==> src/rtl/sma_crossover_detector_pkg.sv <==
// Shared trading-pipeline types: regime and crossover FSM encodings, plus counter sizing.
package sma_crossover_detector_pkg;

  typedef enum logic [1:0] {
    UNKNOWN = 2'd0,
    ABOVE   = 2'd1,
    BELOW   = 2'd2
  } regime_e;

  typedef enum logic [1:0] {
    WARMUP   = 2'd0,
    ARMED    = 2'd1,
    COOLDOWN = 2'd2
  } state_e;

  // A counter that must reach max_count; never narrower than one bit.
  function automatic int cnt_width(input int max_count);
    return (max_count < 1) ? 1 : $clog2(max_count + 1);
  endfunction

endpackage

==> src/rtl/sma_crossover_detector_if.sv <==
// Fast/slow SMA sample inputs and crossover-detector outputs.
interface sma_crossover_detector_if #(
  parameter int data_width = 8
);
  import sma_crossover_detector_pkg::*;

  logic [data_width-1:0] fast_in;
  logic                  fast_valid;
  logic [data_width-1:0] slow_in;
  logic                  slow_valid;
  logic                  buy;
  logic                  sell;
  regime_e               regime;
  logic                  eval_valid;
  logic                  overrun;

  modport master (
    output fast_in, fast_valid, slow_in, slow_valid,
    input  buy, sell, regime, eval_valid, overrun
  );

  modport slave (
    input  fast_in, fast_valid, slow_in, slow_valid,
    output buy, sell, regime, eval_valid, overrun
  );

endinterface

==> src/rtl/sma_crossover_detector_pairer.sv <==
// Pairs fast/slow samples through one hold register each; pair is combinational in the completing cycle.
// No backpressure: a repeated sample overwrites its hold and sets sticky overrun.
module sma_crossover_detector_pairer #(
  parameter int data_width = 8
) (
  input  logic                  clk,
  input  logic                  rst_n,
  input  logic [data_width-1:0] i_fast,
  input  logic                  i_fast_vld,
  input  logic [data_width-1:0] i_slow,
  input  logic                  i_slow_vld,
  output logic                  o_pair_vld,
  output logic [data_width-1:0] o_fast,
  output logic [data_width-1:0] o_slow,
  output logic                  o_overrun
);

  logic [data_width-1:0] r_fast;
  logic [data_width-1:0] r_slow;
  logic                  r_fast_full;
  logic                  r_slow_full;
  logic                  r_overrun;
  logic                  w_fast_full;
  logic                  w_slow_full;

  assign w_fast_full = r_fast_full | i_fast_vld;
  assign w_slow_full = r_slow_full | i_slow_vld;
  assign o_pair_vld  = w_fast_full & w_slow_full;
  assign o_fast      = i_fast_vld ? i_fast : r_fast;
  assign o_slow      = i_slow_vld ? i_slow : r_slow;
  assign o_overrun   = r_overrun;

  always_ff @(posedge clk or negedge rst_n) begin
    if (!rst_n) begin
      r_fast      <= '0;
      r_slow      <= '0;
      r_fast_full <= 1'b0;
      r_slow_full <= 1'b0;
      r_overrun   <= 1'b0;
    end else begin
      if (o_pair_vld) begin
        r_fast_full <= 1'b0;
        r_slow_full <= 1'b0;
      end else begin
        if (i_fast_vld) begin
          r_fast      <= i_fast;
          r_fast_full <= 1'b1;
        end
        if (i_slow_vld) begin
          r_slow      <= i_slow;
          r_slow_full <= 1'b1;
        end
      end
      // A second sample on a stream whose partner is still missing loses the older one.
      if ((i_fast_vld && r_fast_full && !i_slow_vld) ||
          (i_slow_vld && r_slow_full && !i_fast_vld)) begin
        r_overrun <= 1'b1;
      end
    end
  end

endmodule

==> src/rtl/sma_crossover_detector.sv <==
// Hysteresis-filtered fast/slow SMA crossover detector with warmup and post-signal cooldown.
// Outputs reflect a pair one cycle after its completing valid; no backpressure.
module sma_crossover_detector
  import sma_crossover_detector_pkg::*;
#(
  parameter int data_width = 8,
  parameter int hyst       = 2,
  parameter int warmup     = 4,
  parameter int cooldown   = 3
) (
  input logic                     clk,
  input logic                     rst_n,
  sma_crossover_detector_if.slave io_bus
);

  localparam int CNT_W = cnt_width((warmup > cooldown) ? warmup : cooldown);
  localparam state_e RESET_STATE = (warmup == 0) ? ARMED : WARMUP;
  localparam logic signed [data_width:0] HYST_S    = (data_width + 1)'(hyst);
  localparam logic        [CNT_W-1:0]    WARM_LAST = CNT_W'(warmup - 1);
  localparam logic        [CNT_W-1:0]    COOL_LOAD = CNT_W'(cooldown);
  localparam logic        [CNT_W-1:0]    CNT_ONE   = CNT_W'(1);

  logic                         w_pair_vld;
  logic [data_width-1:0]        w_pair_fast;
  logic [data_width-1:0]        w_pair_slow;
  logic                         w_overrun;
  logic signed [data_width:0]   w_diff;
  regime_e                      w_cand;

  state_e            r_state, w_state_nxt;
  logic [CNT_W-1:0]  r_cnt, w_cnt_nxt;
  regime_e           r_regime, w_regime_nxt;
  logic              r_buy, w_buy_nxt;
  logic              r_sell, w_sell_nxt;
  logic              r_eval;

  sma_crossover_detector_pairer #(.data_width(data_width)) u_pairer (
    .clk        (clk),
    .rst_n      (rst_n),
    .i_fast     (io_bus.fast_in),
    .i_fast_vld (io_bus.fast_valid),
    .i_slow     (io_bus.slow_in),
    .i_slow_vld (io_bus.slow_valid),
    .o_pair_vld (w_pair_vld),
    .o_fast     (w_pair_fast),
    .o_slow     (w_pair_slow),
    .o_overrun  (w_overrun)
  );

  assign w_diff = $signed({1'b0, w_pair_fast}) - $signed({1'b0, w_pair_slow});

  always_comb begin
    w_cand = r_regime;
    if (w_diff > HYST_S) begin
      w_cand = ABOVE;
    end else if (w_diff < -HYST_S) begin
      w_cand = BELOW;
    end
  end

  always_comb begin
    w_state_nxt  = r_state;
    w_cnt_nxt    = r_cnt;
    w_regime_nxt = r_regime;
    w_buy_nxt    = 1'b0;
    w_sell_nxt   = 1'b0;
    if (w_pair_vld) begin
      case (r_state)
        WARMUP: begin
          if (r_cnt == WARM_LAST) begin
            w_state_nxt = ARMED;
            w_cnt_nxt   = '0;
          end else begin
            w_cnt_nxt = r_cnt + CNT_ONE;
          end
        end
        ARMED: begin
          w_regime_nxt = w_cand;
          w_buy_nxt    = (r_regime == BELOW) && (w_cand == ABOVE);
          w_sell_nxt   = (r_regime == ABOVE) && (w_cand == BELOW);
          if ((w_buy_nxt || w_sell_nxt) && (cooldown != 0)) begin
            w_state_nxt = COOLDOWN;
            w_cnt_nxt   = COOL_LOAD;
          end
        end
        COOLDOWN: begin
          // Regime keeps tracking so the next signal needs a fresh crossing after exit.
          w_regime_nxt = w_cand;
          if (r_cnt <= CNT_ONE) begin
            w_state_nxt = ARMED;
            w_cnt_nxt   = '0;
          end else begin
            w_cnt_nxt = r_cnt - CNT_ONE;
          end
        end
        default: begin
          w_state_nxt = RESET_STATE;
          w_cnt_nxt   = '0;
        end
      endcase
    end
  end

  always_ff @(posedge clk or negedge rst_n) begin
    if (!rst_n) begin
      r_state  <= RESET_STATE;
      r_cnt    <= '0;
      r_regime <= UNKNOWN;
      r_buy    <= 1'b0;
      r_sell   <= 1'b0;
      r_eval   <= 1'b0;
    end else begin
      r_state  <= w_state_nxt;
      r_cnt    <= w_cnt_nxt;
      r_regime <= w_regime_nxt;
      r_buy    <= w_buy_nxt;
      r_sell   <= w_sell_nxt;
      r_eval   <= w_pair_vld;
    end
  end

  assign io_bus.buy        = r_buy;
  assign io_bus.sell       = r_sell;
  assign io_bus.regime     = r_regime;
  assign io_bus.eval_valid = r_eval;
  assign io_bus.overrun    = w_overrun;

endmodule

==> src/flat_wrapper.sv <==
// flat-port wrapper written by rule: the top's interface ports become plain ports
module sma_crossover_detector_flat import sma_crossover_detector_pkg::*;
#(
  parameter int data_width = 8,
  parameter int hyst       = 2,
  parameter int warmup     = 4,
  parameter int cooldown   = 3
)
  (clk, rst_n, io_bus_fast_in, io_bus_fast_valid, io_bus_slow_in, io_bus_slow_valid, io_bus_buy, io_bus_sell, io_bus_regime, io_bus_eval_valid, io_bus_overrun);
  sma_crossover_detector_if #(.data_width(data_width)) io_bus_i ();
  input logic clk;
  input logic rst_n;
  input wire logic [$bits(io_bus_i.fast_in)-1:0] io_bus_fast_in;
  input wire logic [$bits(io_bus_i.fast_valid)-1:0] io_bus_fast_valid;
  input wire logic [$bits(io_bus_i.slow_in)-1:0] io_bus_slow_in;
  input wire logic [$bits(io_bus_i.slow_valid)-1:0] io_bus_slow_valid;
  output wire logic [$bits(io_bus_i.buy)-1:0] io_bus_buy;
  output wire logic [$bits(io_bus_i.sell)-1:0] io_bus_sell;
  output wire logic [$bits(io_bus_i.regime)-1:0] io_bus_regime;
  output wire logic [$bits(io_bus_i.eval_valid)-1:0] io_bus_eval_valid;
  output wire logic [$bits(io_bus_i.overrun)-1:0] io_bus_overrun;
  assign io_bus_i.fast_in = io_bus_fast_in;
  assign io_bus_i.fast_valid = io_bus_fast_valid;
  assign io_bus_i.slow_in = io_bus_slow_in;
  assign io_bus_i.slow_valid = io_bus_slow_valid;
  assign io_bus_buy = io_bus_i.buy;
  assign io_bus_sell = io_bus_i.sell;
  assign io_bus_regime = io_bus_i.regime;
  assign io_bus_eval_valid = io_bus_i.eval_valid;
  assign io_bus_overrun = io_bus_i.overrun;
  sma_crossover_detector #(.data_width(data_width), .hyst(hyst), .warmup(warmup), .cooldown(cooldown)) u_core (.clk(clk), .rst_n(rst_n), .io_bus(io_bus_i));
endmodule
==> config.mk <==
export PLATFORM = asap7
export DESIGN_NAME = sma_crossover_detector_flat
export DESIGN_NICKNAME = d
export VERILOG_FILES = /design/src/rtl/sma_crossover_detector_pkg.sv /design/src/rtl/sma_crossover_detector_if.sv /design/src/rtl/sma_crossover_detector_pairer.sv /design/src/rtl/sma_crossover_detector.sv /design/src/flat_wrapper.sv
export SDC_FILE = /design/constraint.sdc
export NUM_CORES = 1
export LEC_CHECK = 0
export BUFFER_PORTS_ARGS = -buffer_cell BUFx2_ASAP7_75t_R
export CAP_MARGIN = 20
export CORE_AREA = 1.5 1.5 9.6 9.8
export CORNER = TC
export DETAILED_ROUTE_END_ITERATION = 8
export DIE_AREA = 0 0 11.1 11.3
export GPL_TIMING_DRIVEN = 1
export HOLD_SLACK_MARGIN = 12.0
export PLACE_DENSITY = 0.74
export SYNTH_ARGS = -nofsm -noshare
export SYNTH_HDL_FRONTEND = slang
export SYNTH_HIERARCHICAL = 1
export SYNTH_MINIMUM_KEEP_SIZE = 0
export SYNTH_SLANG_ARGS = --single-unit
==> constraint.sdc <==
# times in ps, capacitances in fF
create_clock -name clk -period 610 [get_ports clk]
set_input_delay 61 -clock clk [delete_from_list [all_inputs] [get_ports clk]]
set_output_delay 61 -clock clk [all_outputs]
set_load 10 [all_outputs]
# == Word level (Yosys, flattened, before mapping) ==
# Index checks and enable logic that the tools add are counted.
# totals
register_bits,29
latch_bits,0
ramBits,0
rom_bits,0
inputBits,20
output_inout_bits,6
wordCells,67
memories,0
# op_classes
n_addsub,3
mul,0
div_mod_pow,0
order_cmp,3
eq_ne,10
shift,0
mux,20
bitwise_logic,3
reduce_logical,17
# ops
operator,n
$mux 8,2
$mux 2,5
$gt 9x3->1 const B,1
$lt 9x2->1 const B,1
$mux 3,3
$pmux 3 s3,1
$sub 8x8->9,1
$mux 1,8
$eq 2x1->1 const B,3
$eq 2x2->1 const B,3
$logic_and 1x1->1,6
$ne 2x1->1 const B,3
$pmux 2 s3,1
$reduce_and 2->1,2
$reduce_and 4->1,1
$reduce_bool 2->1,2
$add 3x1->3 const B,1
$eq 3x2->1 const B,1
$le 3x1->1 const B,1
$sub 3x1->3 const B,1
$logic_not 1->1,2
$logic_not 2->1,1
$logic_or 1x1->1,2
$or 1x1->1,2
other kinds (2),2

# == Logic depth before layout (Yosys ltp) ==
# Gate-level depths: netlist of run 1.
# logic_depth
ltp_word,10
depth_mapped,14
depth_no_buf,13

# == By module ==
# The synthesis of run 1 kept the hierarchy.
# modules_own_cells
module,n_inst,cells_per_inst,area_per_inst_um2,seq_area_each_um2
sma_crossover_detector,1,145,18.400,3.791
sma_crossover_detector_pairer,1,123,15.936,7.203

# == Worst setup path before layout of run 1 ==
# No wires, ideal clock.
# synth_timing
path_type,input-to-reg
startpoint,input port io_bus_slow_valid
endpoint,register u_core.r_cnt[2]
setup_time_ps,28.3
arrival_ps,451.0
required_ps,581.7
path_slack_ps,130.7
cell_stages,14
path_buffers,1
path_cell_list,INVx1 BUFx3 AO21x1 INVx1 NOR2x1 FAx1 XNOR2x2 XNOR2x2 NAND2x1 OR4x1 OR4x1 OA31x2 OR4x1 AOI21x1
# synth_via
elab_chain_len,10
# synth_lines
item,line,rtl
"start, declared",flat_wrapper.sv:16,input wire logic [$bits(io_bus_i.slow_valid)-1:0] io_bus_slow_valid;
$mux 8 *,-,
named net u_core.w_pair_slow[0],sma_crossover_detector.sv:25,logic [data_width-1:0] w_pair_slow;
$sub 8x8->9 *,sma_crossover_detector.sv:50,"assign w_diff = $signed({1'b0, w_pair_fast}) - $signed({1'b0, w_pair_slow});"
$lt 9x2->1,sma_crossover_detector.sv:56,end else if (w_diff < -HYST_S) begin
$mux 2,sma_crossover_detector.sv:56,
$mux 2 *,sma_crossover_detector.sv:54,if (w_diff > HYST_S) begin
$eq 2x1->1 or $eq 2x2->1 (tied branches),"sma_crossover_detector.sv:79, sma_crossover_detector.sv:80",
"$logic_and 1x1->1, on equally long branches","sma_crossover_detector.sv:79, sma_crossover_detector.sv:80",
$logic_or 1x1->1 *,sma_crossover_detector.sv:81,if ((w_buy_nxt || w_sell_nxt) && (cooldown != 0)) begin
$ne 2x1->1 (no line) *,-,
$reduce_and 2->1 (no line) *,-,
"end signal, assigned",sma_crossover_detector.sv:114,r_cnt <= w_cnt_nxt;
"end, declared",sma_crossover_detector.sv:31,"logic [CNT_W-1:0] r_cnt, w_cnt_nxt;"
# Mark *: on every way through the listed nets, which the timed path passes. The rest lies on a longest branch.
# A chain may end at the register's enable or synchronous reset.

# == Worst setup path after layout of run 1 ==
# Ends and elaborated chain as after synthesis.

==> results of run 1 <==
## flip-flops by register name, summed over array words and instances (netlist names)
| name | cells |
|---|---|
| u_core/u_pairer/r_fast | 8 |
| u_core/u_pairer/r_slow | 8 |
| u_core/r_cnt | 3 |
| u_core/io_bus.regime | 2 |
| u_core/r_state | 2 |
| u_core/io_bus.buy | 1 |
| u_core/io_bus.eval_valid | 1 |
| u_core/io_bus.sell | 1 |
| u_core/u_pairer/o_overrun | 1 |
| u_core/u_pairer/r_fast_full | 1 |
| u_core/u_pairer/r_slow_full | 1 |
## power by group through the flow
stage / sequential, W / combinational (W) / clock, W
finish: 0.0000733 / 0.000139 / 0.0000435
global route: 0.0000740 / 0.000145 / 0.0000462
CTS: 0.0000731 / 0.000139 / 0.0000441
detailed placement: 0.0000746 / 0.000138 / 0
global placement: 0.0000747 / 0.000137 / 0
floorplan: 0.0000723 / 0.000126 / 0
## cells in the final DEF (no fill, tap or decap), types with 6 or more instances in the layout
master	Yosys	layout
INVx1	43	43
AO21x1	36	36
BUFx2	7	30
DFFASRHQNx1	29	29
TIEHIx1	2	29
AND2x2	28	28
AND4x1	19	19
AO21x2	10	10
AND3x1	9	9
NOR2x1	7	7
XNOR2x2	7	7
OA21x2	6	6
## final cells by class
cell class / instances / area [sq um] / share of cell area (%)
clock inverter: 1 / 0.102 / 0.263
clock buffer: 7 / 0.744 / 1.92
tap: 60 / 1.75 / 4.51
tie: 29 / 1.27 / 3.27
multi-input combinational: 181 / 20.0 / 51.7
inverter: 44 / 1.97 / 5.08
timing repair buffer: 26 / 1.91 / 4.92
sequential: 29 / 11.0 / 28.3
## worst max-delay path by stage
stage | startpoint | endpoint | slack (ps) | cells after the start
global placement | io_bus_slow_valid | u_core/r_cnt[2] | 84 | 14
CTS | io_bus_slow_valid | u_core/r_cnt[2] | 137 | 14
floorplan | io_bus_slow_valid | u_core/r_cnt[2] | 131 | 14
finish | io_bus_slow_valid | u_core/r_cnt[2] | 135 | 14
global route | io_bus_slow_valid | u_core/r_cnt[2] | 123 | 14
detailed placement | io_bus_slow_valid | u_core/r_cnt[2] | 77 | 14
## synthesized netlist by cell type, types with 2 or more instances
library cell	count	area, sq um
OA21x2	6	0.612
BUFx6f	2	0.292
NOR2x1	7	0.612
OAI21x1	3	0.350
AOI211x1	2	0.350
XNOR2x1	2	0.350
BUFx2	7	0.510
AO21x1	36	3.15
AO31x2	3	0.700
OA31x2	5	1.09
AND4x1	19	1.94
OR4x1	4	0.408
NOR3x1	2	0.321
AND3x1	9	0.787
BUFx3	2	0.175
OR3x1	5	0.437
OR2x2	2	0.175
DFFASRHQNx1	29	11.0
AO221x1	3	0.437
TIEHIx1	2	0.0875
OA211x2	4	0.467
XOR2x2	3	0.481
AOI21x1	5	0.583
NAND2x1	5	0.437
XNOR2x2	7	1.12
AND2x2	28	2.45
INVx1	43	1.88
AO21x2	10	1.02
AO211x2	2	0.467
MAJx2	2	0.262
## per-stage QoR
step | cell area (sq um) | setup slack [ps]
after global placement | 37.9 | 83.8
after detailed placement | 37.9 | 77.3
final | 38.8 | 135
after CTS | 38.8 | 137
after global routing | 38.8 | 123
after floorplan | 35.5 | 131
## metal layers
metal | GRT usage (%) | share of wire [%]
M7 | 0 | 0
M6 | 0 | 0
M5 | 1.72 | 2.5
M4 | 2.31 | 6.7
M3 | 13.0 | 51
M2 | 12.9 | 39
## logic make-up (layout without fill, tap and decap cells)
| logic type | Yosys count | in the layout | share of synthesized area, % |
|---|---|---|---|
| AND/OR/NAND/NOR | 84 | 84 | 23.1 |
| flip-flops | 29 | 29 | 32.0 |
| other | 2 | 29 | 0.255 |
| XOR/XNOR | 12 | 12 | 5.69 |
| AO/OA/AOI/OAI | 82 | 82 | 28.2 |
| adder cells (fa/ha/maj) | 3 | 3 | 1.36 |
| buffers and inverters | 56 | 78 | 9.34 |
## worst max-delay path, delay by kind of cell
kind / cells / cell delay (ps)
buffers and inverters: 3 / 106
XOR/XNOR: 2 / 75
AND/OR/NAND/NOR: 5 / 148
adder cells (fa/ha/maj): 1 / 36
AO/OA/AOI/OAI: 3 / 78
==> results.md, run 1 <==
* Finished Layout Cells at 377
* Core footprint at 65.2 sq um
* Layout Nets at 337
* Die area at 125 sq um
* H-Tree Level Count at 2
* CTS max path bufs at 2
* FF-to-FF End: u_core/r_cnt[2]
* Post-layout total power at 0.000255 W
* CP endpoint kind: flop
* Final RePlAce weighted congestion at 0.534
* M2 WL at 239 um
* Pwr Density at 6580 mW/mm^2
* Post-Route WL at 610 um
* Routed WL per cell at 1.62 um
* I/O pin count at 26
* Clock transition at the registers of the reported paths at 32 ps
* Final period util at 77.9%
* Crit path largest cell delay at 45 ps
* Setup TNS at 0 ps
* ANT cells at 0
* Fraction of layout instances using a drive strength above 1 at 34.1%
* Reg2Reg Depth at 13
* Worst Path Arrival at 507 ps
* Drt via density at 6.65
* DR vias at 2508
* Cts bufs inserted at 5
* # resized after CTS at 0
* Worst hold slack at 24.6 ps
* Initial Util at 52.7%
* CTS hold repair buffers at 0
* Setup crit start kind: input pin
* Sink Count at 29
* Post-synth ARST share at 100%
* Synth Register Bits at 29
* RSZ-0062 raised after global routing: false
* Synth warn at 34
* Post-synthesis sequential area ratio at 32.0%
* Fill cells at 368
* Clock skew at 5.57 ps
* Wire length on M4 at 41 um
* Root Driver: BUFx2
* Outcome: finished clean
* Pleak at 24.9 nW
* Logic pwr share at 54.3%
* Row count at 30
* Synth Instances at 268
* WS Path Type: input pin to flop
* Skew-Pair Late Insertion Delay at 52 ps
* Pin count of the biggest net entering global routing at 30
* Fmax at 2110 MHz
* TritonCTS clock tree: built
* CP max stage cell: INVx1
* Net switching power at 0.000107 W
* Final Core Density at 59.5%
* Post-route ant nets at 0
* Global-route wire length before repair at 1030 um
* IO buf count at 25
* DRT iter0 DRCs at 49
* Total GRT Usage at 6.18%
* Yosys cell types at 39
* DR WL M3 at 313 um
* Slew HR at 60.4%
* Die H at 11.3 um
* Max Slew Vio Count at 0
* Post-Syn Area at 34.3 sq um
* Remaining DRCs at 0
* Worst slew pin tran at 127 ps
* Hold WC Path Type: input pin to async pin
* Number of max-cap violations at 0
* Prevailing post-synth register cell: DFFASRHQNx1
* Net Sw Frac at 42.1%
* Drt first pass iters at 3
* Grt total ovfl at 0
* P&R area growth vs syn at 13.0%
* Most used cell, CP: OR4x1
* Placed Cells incl. Taps at 369
* Tmin final at 475 ps
* Worst vdd rail ir drop at 1830 uV
* Sequential fraction of design power at 28.7%
* Worst reg-to-reg setup slack at 169 ps
* DP HPWL at 479 um
* CP Cell Sequence: BUFx2 > INVx1 > AO21x1 > INVx1 > NOR2x1 > FAx1 > XNOR2x2 > XNOR2x2 > NAND2x1 > OR4x1 > OR4x1 > OA31x2 > OR4x1 > AOI21x1
* Post-CTS setup buffer count at 0
* Worst Path Required at 642 ps
* Setup violators final at 0
* Clock power frac at 17.0%
* CP max FO at 21
* Final hold vios at 0
* Syn_area_per_cell at 0.128 sq um
* Vias in the first global route at 2327
* Die width at 11.1 um
* Pint at 0.000148 W
* Reg-to-Reg Start: u_core/u_pairer/r_slow[0]
Power figures use the tool's default switching activity.
==> run 2: changes to the inputs <==
PLACE_DENSITY = 0.77   (was 0.74)
clock period = 390 ps   (was 610 ps; I/O delays follow)
==> run 2 against run 1 <==
  * The run now ends with setup timing unresolved
  * Critical endpoint unchanged
  * Worst setup slack lost 150 ps
  * Final cell count increased by 8.5%
  * Utilization is 4.7 points higher
  * Non-clock buffer count up 32
  * Flip-flop and latch count stayed put
  * Clock power is 57% higher
  * Global-route usage grew 0.17 points
  * Sequential share of layout area fell by 2.1 points
  * Critical path depth decreased by 1
  * Clock skew is 0.72 ps higher
==> results.md, run 2 (synthesis results as in run 1) <==
* Outcome: finished, violations left
* Failing checks: setup timing
* Fill cells at 341 (-7.3%)
* Hold WC Path Type: input pin to flop
* M2 WL at 216 um (-9.6%)
* IO buf count at 25 (unchanged)
* Cts bufs inserted at 5 (unchanged)
* CP max FO at 3 (-86%)
* Root Driver: BUFx2
* Clock skew at 6.29 ps (+0.718 ps)
* I/O pin count at 26 (unchanged)
* Fmax at 2450 MHz
* Final hold vios at 0 (unchanged)
* Die H at 11.3 um (unchanged)
* Placed Cells incl. Taps at 397 (+7.6%)
* Routed WL per cell at 1.52 um (-6.0%)
* Setup violators final at 5 (+5)
* Slew HR at 59.7% (-0.67 points)
* Largest registers: u_core/u_pairer/r_fast (8), u_core/u_pairer/r_slow (8), u_core/r_cnt (3)
* Wire length on M4 at 53 um (+29%)
* Layout Nets at 369 (+9.5%)
* GR Layer Usage M4 at 2.44% (+0.13 points)
* Die width at 11.1 um (unchanged)
* Clock transition at the registers of the reported paths at 35 ps (+2 ps)
* CP endpoint kind: flop
* Worst Path Arrival at 442 ps (-65 ps)
* Row count at 30 (unchanged)
* Total GRT Usage at 6.34% (+0.17 points)
* Vias in the first global route at 2484 (+6.7%)
* TritonCTS clock tree: built
* ANT cells at 0 (unchanged)
* Fraction of layout instances using a drive strength above 1 at 41.3% (+7.2 points)
* Post-Route WL at 622 um (+2.0%)
* Skew-Pair Late Insertion Delay at 53 ps (about the same)
* Final RePlAce weighted congestion at 0.534 (about the same)
* Post-layout total power at 0.000420 W (+65%)
* Hold path depth at 3
* Pleak at 28.8 nW (+16%)
* Worst slack, placed at -53.2 ps (-131 ps)
* DR WL M3 at 339 um (+8.3%)
* FF+latch area at 11.0 sq um (unchanged)
* Placed Instance Area at 40.6 sq um (+7.1%)
* Worst reg-to-reg setup slack at -19 ps (-187 ps)
* Reg-to-Reg Start: u_core/u_pairer/r_slow[0]
* Post-route ant nets at 0 (unchanged)
* Max Slew Vio Count at 0 (unchanged)
* Remaining DRCs at 0 (unchanged)
* CTS max path bufs at 2 (unchanged)
* Finished Layout Cells at 409 (+8.5%)
* Pwr Density at 10000 mW/mm^2 (+53%)
* Pin count of the biggest net entering global routing at 30 (unchanged)
* M2 usage at 12.6% (-0.36 points)
* Number of max-cap violations at 0 (unchanged)
* Commonest non-fill, non-tap cell in the layout: INVx1
* Setup crit start kind: flop
* Drt via density at 6.47 (-2.8%)
* Crit path largest cell delay at 60 ps (+15 ps)
* Commonest cells after routing, fill and taps aside: INVx1, AO21x1, BUFx2, BUFx3
* FF-to-FF End: u_core/r_cnt[2]
* Final Instance Area at 41.8 sq um (+7.8%)
* CP startpoint: u_core/u_pairer/r_slow[0]
* End of the critical path: u_core/r_cnt[2]
* Drt first pass iters at 3 (unchanged)
* DR vias at 2645 (+5.5%)
* H-Tree Level Count at 2 (unchanged)
* Reg2Reg Depth at 13 (unchanged)
* Most used cell, CP: OR4x1
* Global-route M3 utilization at 14.2% (+1.2 points)
* Worst Path Required at 423 ps (-219 ps)
* CP Cell Sequence: INVx1 > AO21x1 > INVx2 > NOR2x1 > FAx1 > XNOR2x2 > XNOR2x2 > NAND2x1 > OR4x1 > OR4x1 > OA31x2 > OR4x1 > AOI21x1
* Global-route wire length before repair at 1060 um (+2.7%)
* Core footprint at 65.2 sq um (unchanged)
* CP max stage cell: DFFASRHQNx1
* DRT iter0 DRCs at 59 (+20%)
* Grt total ovfl at 0 (unchanged)
* GRT busiest layer: M3
* DP HPWL at 498 um (+3.9%)
* Initial Util at 52.7% (unchanged)
* Sink Count at 29 (unchanged)
* P&R area growth vs syn at 21.8%
* Multi-input gate area at 20.2 sq um (+0.73%)
* RSZ-0062 raised after global routing: true
* Worst slew pin tran at 129 ps (+2.13 ps)
* Die area at 125 sq um (unchanged)
* WS Path Type: flop to flop
* Worst vdd rail ir drop at 2530 uV (+38%)
* Tmin final at 409 ps
* Final worst setup slack at -18.8 ps (-154 ps)
* Final period util at 105%
## run 2: cell types whose count changed in the layout (fill, tap and decap cells not counted), sizes merged
cell,change
BUF,+32
## run 2: repair_timing
| item | CTS | global route |
|---|---|---|
| setup buffers | 1 | 2 |
| resized for setup | 1 | 0 |
| hold buffers | 1 | 0 |
| endpoints found under the setup margin | 8 | 8 |
| pin swaps | 9 | 0 |
| hold endpoints to repair | 29 | 0 |
## run 2: critical path: cells and delay by family, from the launching register on
family          cells  cell delay [ps]
compound gates      3               70
xor+xnor            2               74
fa+ha+maj           1               30
buf+inv             2               25
flops               1               60
simple gates        5              131
## run 2: report_power, final
group / leakage [nW] / switching (W) / total, W / internal, W
Clock: 1.01 / 0.0000342 / 0.0000681 / 0.0000339
Combinational: 22.9 / 0.000120 / 0.000237 / 0.000117
Sequential: 4.89 / 0.0000176 / 0.000115 / 0.0000972
Total: 28.8 / 0.000172 / 0.000420 / 0.000248
## run 2: layer usage
metal	share of wire [%]	up-vias
M2	35	1459
M1	-	1048
M4	8.5	17
M7	0	-
M6	0	0
M5	1.9	0
M3	55	121
## run 2: area by class of cell
type | count | area share (%)
multi-input cells | 181 | 48.3
tie cells | 29 | 3.03
clock inverters | 1 | 0.244
repair buffers | 58 | 11.4
well taps | 60 | 4.18
clock buffers | 7 | 1.78
flip-flops and latches | 29 | 26.3
inverters | 44 | 4.81
## run 2: worst min-delay path by stage
stage	start	end	slack, ps
finish	io_bus_slow_in[3]	u_core/u_pairer/r_slow[3]	14
global route	io_bus_slow_in[5]	u_core/u_pairer/r_slow[5]	12
CTS	io_bus_slow_in[3]	u_core/u_pairer/r_slow[3]	16
detailed placement	u_core/io_bus.regime[1]	u_core/io_bus.regime[1]	60
global placement	u_core/io_bus.regime[1]	u_core/io_bus.regime[1]	58
floorplan	rst_n	u_core/io_bus.buy	18
## run 2: metrics by stage
step / utilization (%) / hold slack (ps) / setup TNS (ps)
floorplan: - / 17.8 / -117
global placement: 62.3 / 57.9 / -302
detailed placement: 62.3 / 60.2 / -324
CTS: 63.9 / 15.7 / -59.6
global route: 64.2 / 12.1 / -130
finish: 64.2 / 14.5 / -52.9
==> run 3: changes to the inputs <==
CORE_AREA = 1.5 1.5 10.9 11.1   (was 1.5 1.5 9.6 9.8)
CTS_BUF_LIST = BUFx4_ASAP7_75t_R BUFx8_ASAP7_75t_R BUFx16f_ASAP7_75t_R   (was not set)
DIE_AREA = 0 0 12.4 12.6   (was 0 0 11.1 11.3)
PLACE_DENSITY = not set   (was 0.77)
==> run 3 against run 2 <==
  * The flow still finishes with violations (setup timing)
  * Total power about the same
  * Combinational power barely moved
  * Register-to-register slack got worse by 3 ps
  * Final cell count is 2.0% higher
  * Largest cell class unchanged
  * Highest routed layer unchanged
==> results.md, run 3 (synthesis results as in run 1) <==
* RSZ-0062 raised after global routing: true
* CTS max path bufs at 2 (unchanged)
* Commonest non-fill, non-tap cell in the layout: INVx1
* Logic pwr share at 56.2% (-0.3 points)
* DRT iter0 DRCs at 81 (+37%)
* Vias in the first global route at 2434 (-2.0%)
* Fmax at 2430 MHz (-0.71%)
* Routed WL per cell at 1.58 um (+4.1%)
* P&R area growth vs syn at 22.0%
* I/O pin count at 26 (unchanged)
* Net Sw Frac at 41.2% (+0.24 points)
* Final period util at 106% (+0.75 points)
* Post-route ant nets at 0 (unchanged)
* Sequential fraction of design power at 27.4% (about the same)
* Clock skew at 3.05 ps (-3.23 ps)
* Drt first pass iters at 3 (unchanged)
* Initial Util at 38.9% (-14 points)
* Largest registers: u_core/u_pairer/r_fast (8), u_core/u_pairer/r_slow (8), u_core/r_cnt (3)
* Root Driver: BUFx4
* IO buf count at 25 (unchanged)
* Cts bufs inserted at 5 (unchanged)
* Final Core Density at 47.4% (-17 points)
* Worst vdd rail ir drop at 3910 uV (+55%)
* Clock power frac at 16.4% (+0.2 points)
* Post-Route WL at 660 um (+6.1%)
* Worst slew pin tran at 135 ps (+6.49 ps)
* Critical Path Stages at 13 (unchanged)
* Row count at 35 (+17%)
* Tmin final at 412 ps (+2.93 ps)
* Worst reg-to-reg setup slack at -22 ps (-3 ps)
* Largest delay share family, worst path: simple AND/OR/NAND/NOR gates
* CP max FO at 3 (unchanged)
* Most used cell, CP: OR4x1
* Setup violators final at 5 (unchanged)
* Skew-Pair Late Insertion Delay at 54 ps (+2 ps)
* Reg-to-Reg Start: u_core/u_pairer/r_slow[0]
* Hold WC Path Type: input pin to async pin
* Layout Nets at 367 (-0.54%)
* Die area at 156 sq um (+25%)
* Worst Path Arrival at 448 ps (+6 ps)
* Max Slew Vio Count at 0 (unchanged)
* Grt total ovfl at 0 (unchanged)
* Final hold vios at 0 (unchanged)
* DR vias at 2549 (-3.6%)
* Outcome: finished, violations left
* Final worst setup slack at -21.7 ps (-2.93 ps)
* Slew HR at 57.7% (-2.0 points)
* Remaining DRCs at 0 (unchanged)
* Die H at 12.6 um (+12%)
* H-Tree Level Count at 2 (unchanged)
* Reg2Reg Depth at 13 (unchanged)
* Pwr Density at 10000 mW/mm^2 (about the same)
* Final RePlAce weighted congestion at 0.541 (+1.4%)
* Worst Path Required at 426 ps (+3 ps)
* CP endpoint kind: flop
* Global-route wire length before repair at 1100 um (+4.1%)
* CP max stage cell: DFFASRHQNx1
* Worst slack, placed at -50.0 ps (+3.25 ps)
* DP HPWL at 527 um (+5.9%)
* FF-to-FF End: u_core/r_cnt[2]
* ANT cells at 0 (unchanged)
* Failing checks: setup timing
* Pin count of the biggest net entering global routing at 30 (unchanged)
* Fraction of layout instances using a drive strength above 1 at 40.9% (-0.34 points)
* CP Cell Sequence: INVx1 > AO21x1 > INVx2 > NOR2x1 > FAx1 > XNOR2x2 > XNOR2x2 > NAND2x1 > OR4x1 > OR4x1 > OA31x2 > OR4x1 > AOI21x1
* Clock transition at the registers of the reported paths at 22 ps (-13 ps)
* WS Path Type: flop to flop
* Pleak at 28.5 nW (-1.1%)
* Total GRT Usage at 5.25% (-1.1 points)
* Crit path largest cell delay at 58 ps (-2 ps)
* TritonCTS clock tree: built
* Number of max-cap violations at 0 (unchanged)
* Die width at 12.4 um (+12%)
* Drt via density at 6.11 (-5.5%)
* Setup crit start kind: flop
* Crit path buf inv count at 2 (unchanged)
* Commonest cells after routing, fill and taps aside: INVx1, AO21x1, BUFx3
* Sink Count at 29 (unchanged)
* Core footprint at 88.3 sq um (+35%)
* Pint at 0.000247 W (-0.32%)
* Net switching power at 0.000173 W (+0.69%)
[run 3: layout make-up]
cell class / instances / area, sq um
fillers: 519 / 46.4
multi-input cells: 181 / 20.2
flip-flops and latches: 29 / 11.0
repair buffers: 56 / 4.52
well taps: 70 / 2.04
inverters: 44 / 2.01
tie cells: 29 / 1.27
clock buffers: 6 / 0.685
clock inverters: 2 / 0.160
[run 3: power groups by stage]
stage          logic (W)  clock network (W)  registers [W]
2_1_floorplan   0.000200                  0       0.000113
3_3_place_gp    0.000234                  0       0.000117
4_1_cts         0.000236          0.0000704       0.000115
5_1_grt         0.000248          0.0000731       0.000117
3_5_place_dp    0.000236                  0       0.000117
6_report        0.000236          0.0000691       0.000115
[run 3: what timing repair did]
action / CTS / global route
hold endpoints to repair: 29 / 0
setup endpoints to repair: 7 / 8
gates resized for setup: 1 / 0
hold buffers: 1 / 0
pin swaps: 9 / 0
setup buffers: 0 / 1
[run 3: metal layers]
metal  wire length, um  track usage (%)  vias up  share of wire [%]
M3                 344             11.2       77                 52
M6                   0                0        0                  0
M1                   -                -     1046                  -
M7                   0                0        -                  0
M2                 261             11.3     1412                 40
M4                  43             2.01       14                6.5
M5                   9             1.00        0                1.4
[run 3: per-stage QoR]
step	instance area, sq um	setup TNS [ps]	instances	hold WS (ps)	total power (W)
after floorplan	36.3	-117	295	17.8	0.000313
after global placement	40.9	-270	407	58.5	0.000351
after detailed placement	40.9	-303	407	59.6	0.000353
after CTS	41.8	-70.4	416	15.7	0.000422
after global routing	41.9	-165	417	14.9	0.000438
final	41.9	-70.5	417	17.1	0.000421
[run 3: worst max-delay path by stage]
stage / start / end / slack, ps
final: u_core/u_pairer/r_slow[0] / u_core/r_cnt[2] / -22
after global routing: u_core/u_pairer/r_slow[0] / u_core/r_cnt[2] / -36
after CTS: u_core/u_pairer/r_slow[0] / u_core/r_cnt[2] / -21
after detailed placement: io_bus_slow_valid / u_core/r_cnt[2] / -50
after global placement: io_bus_slow_valid / u_core/r_cnt[2] / -45
after floorplan: io_bus_slow_valid / u_core/r_cnt[2] / -33
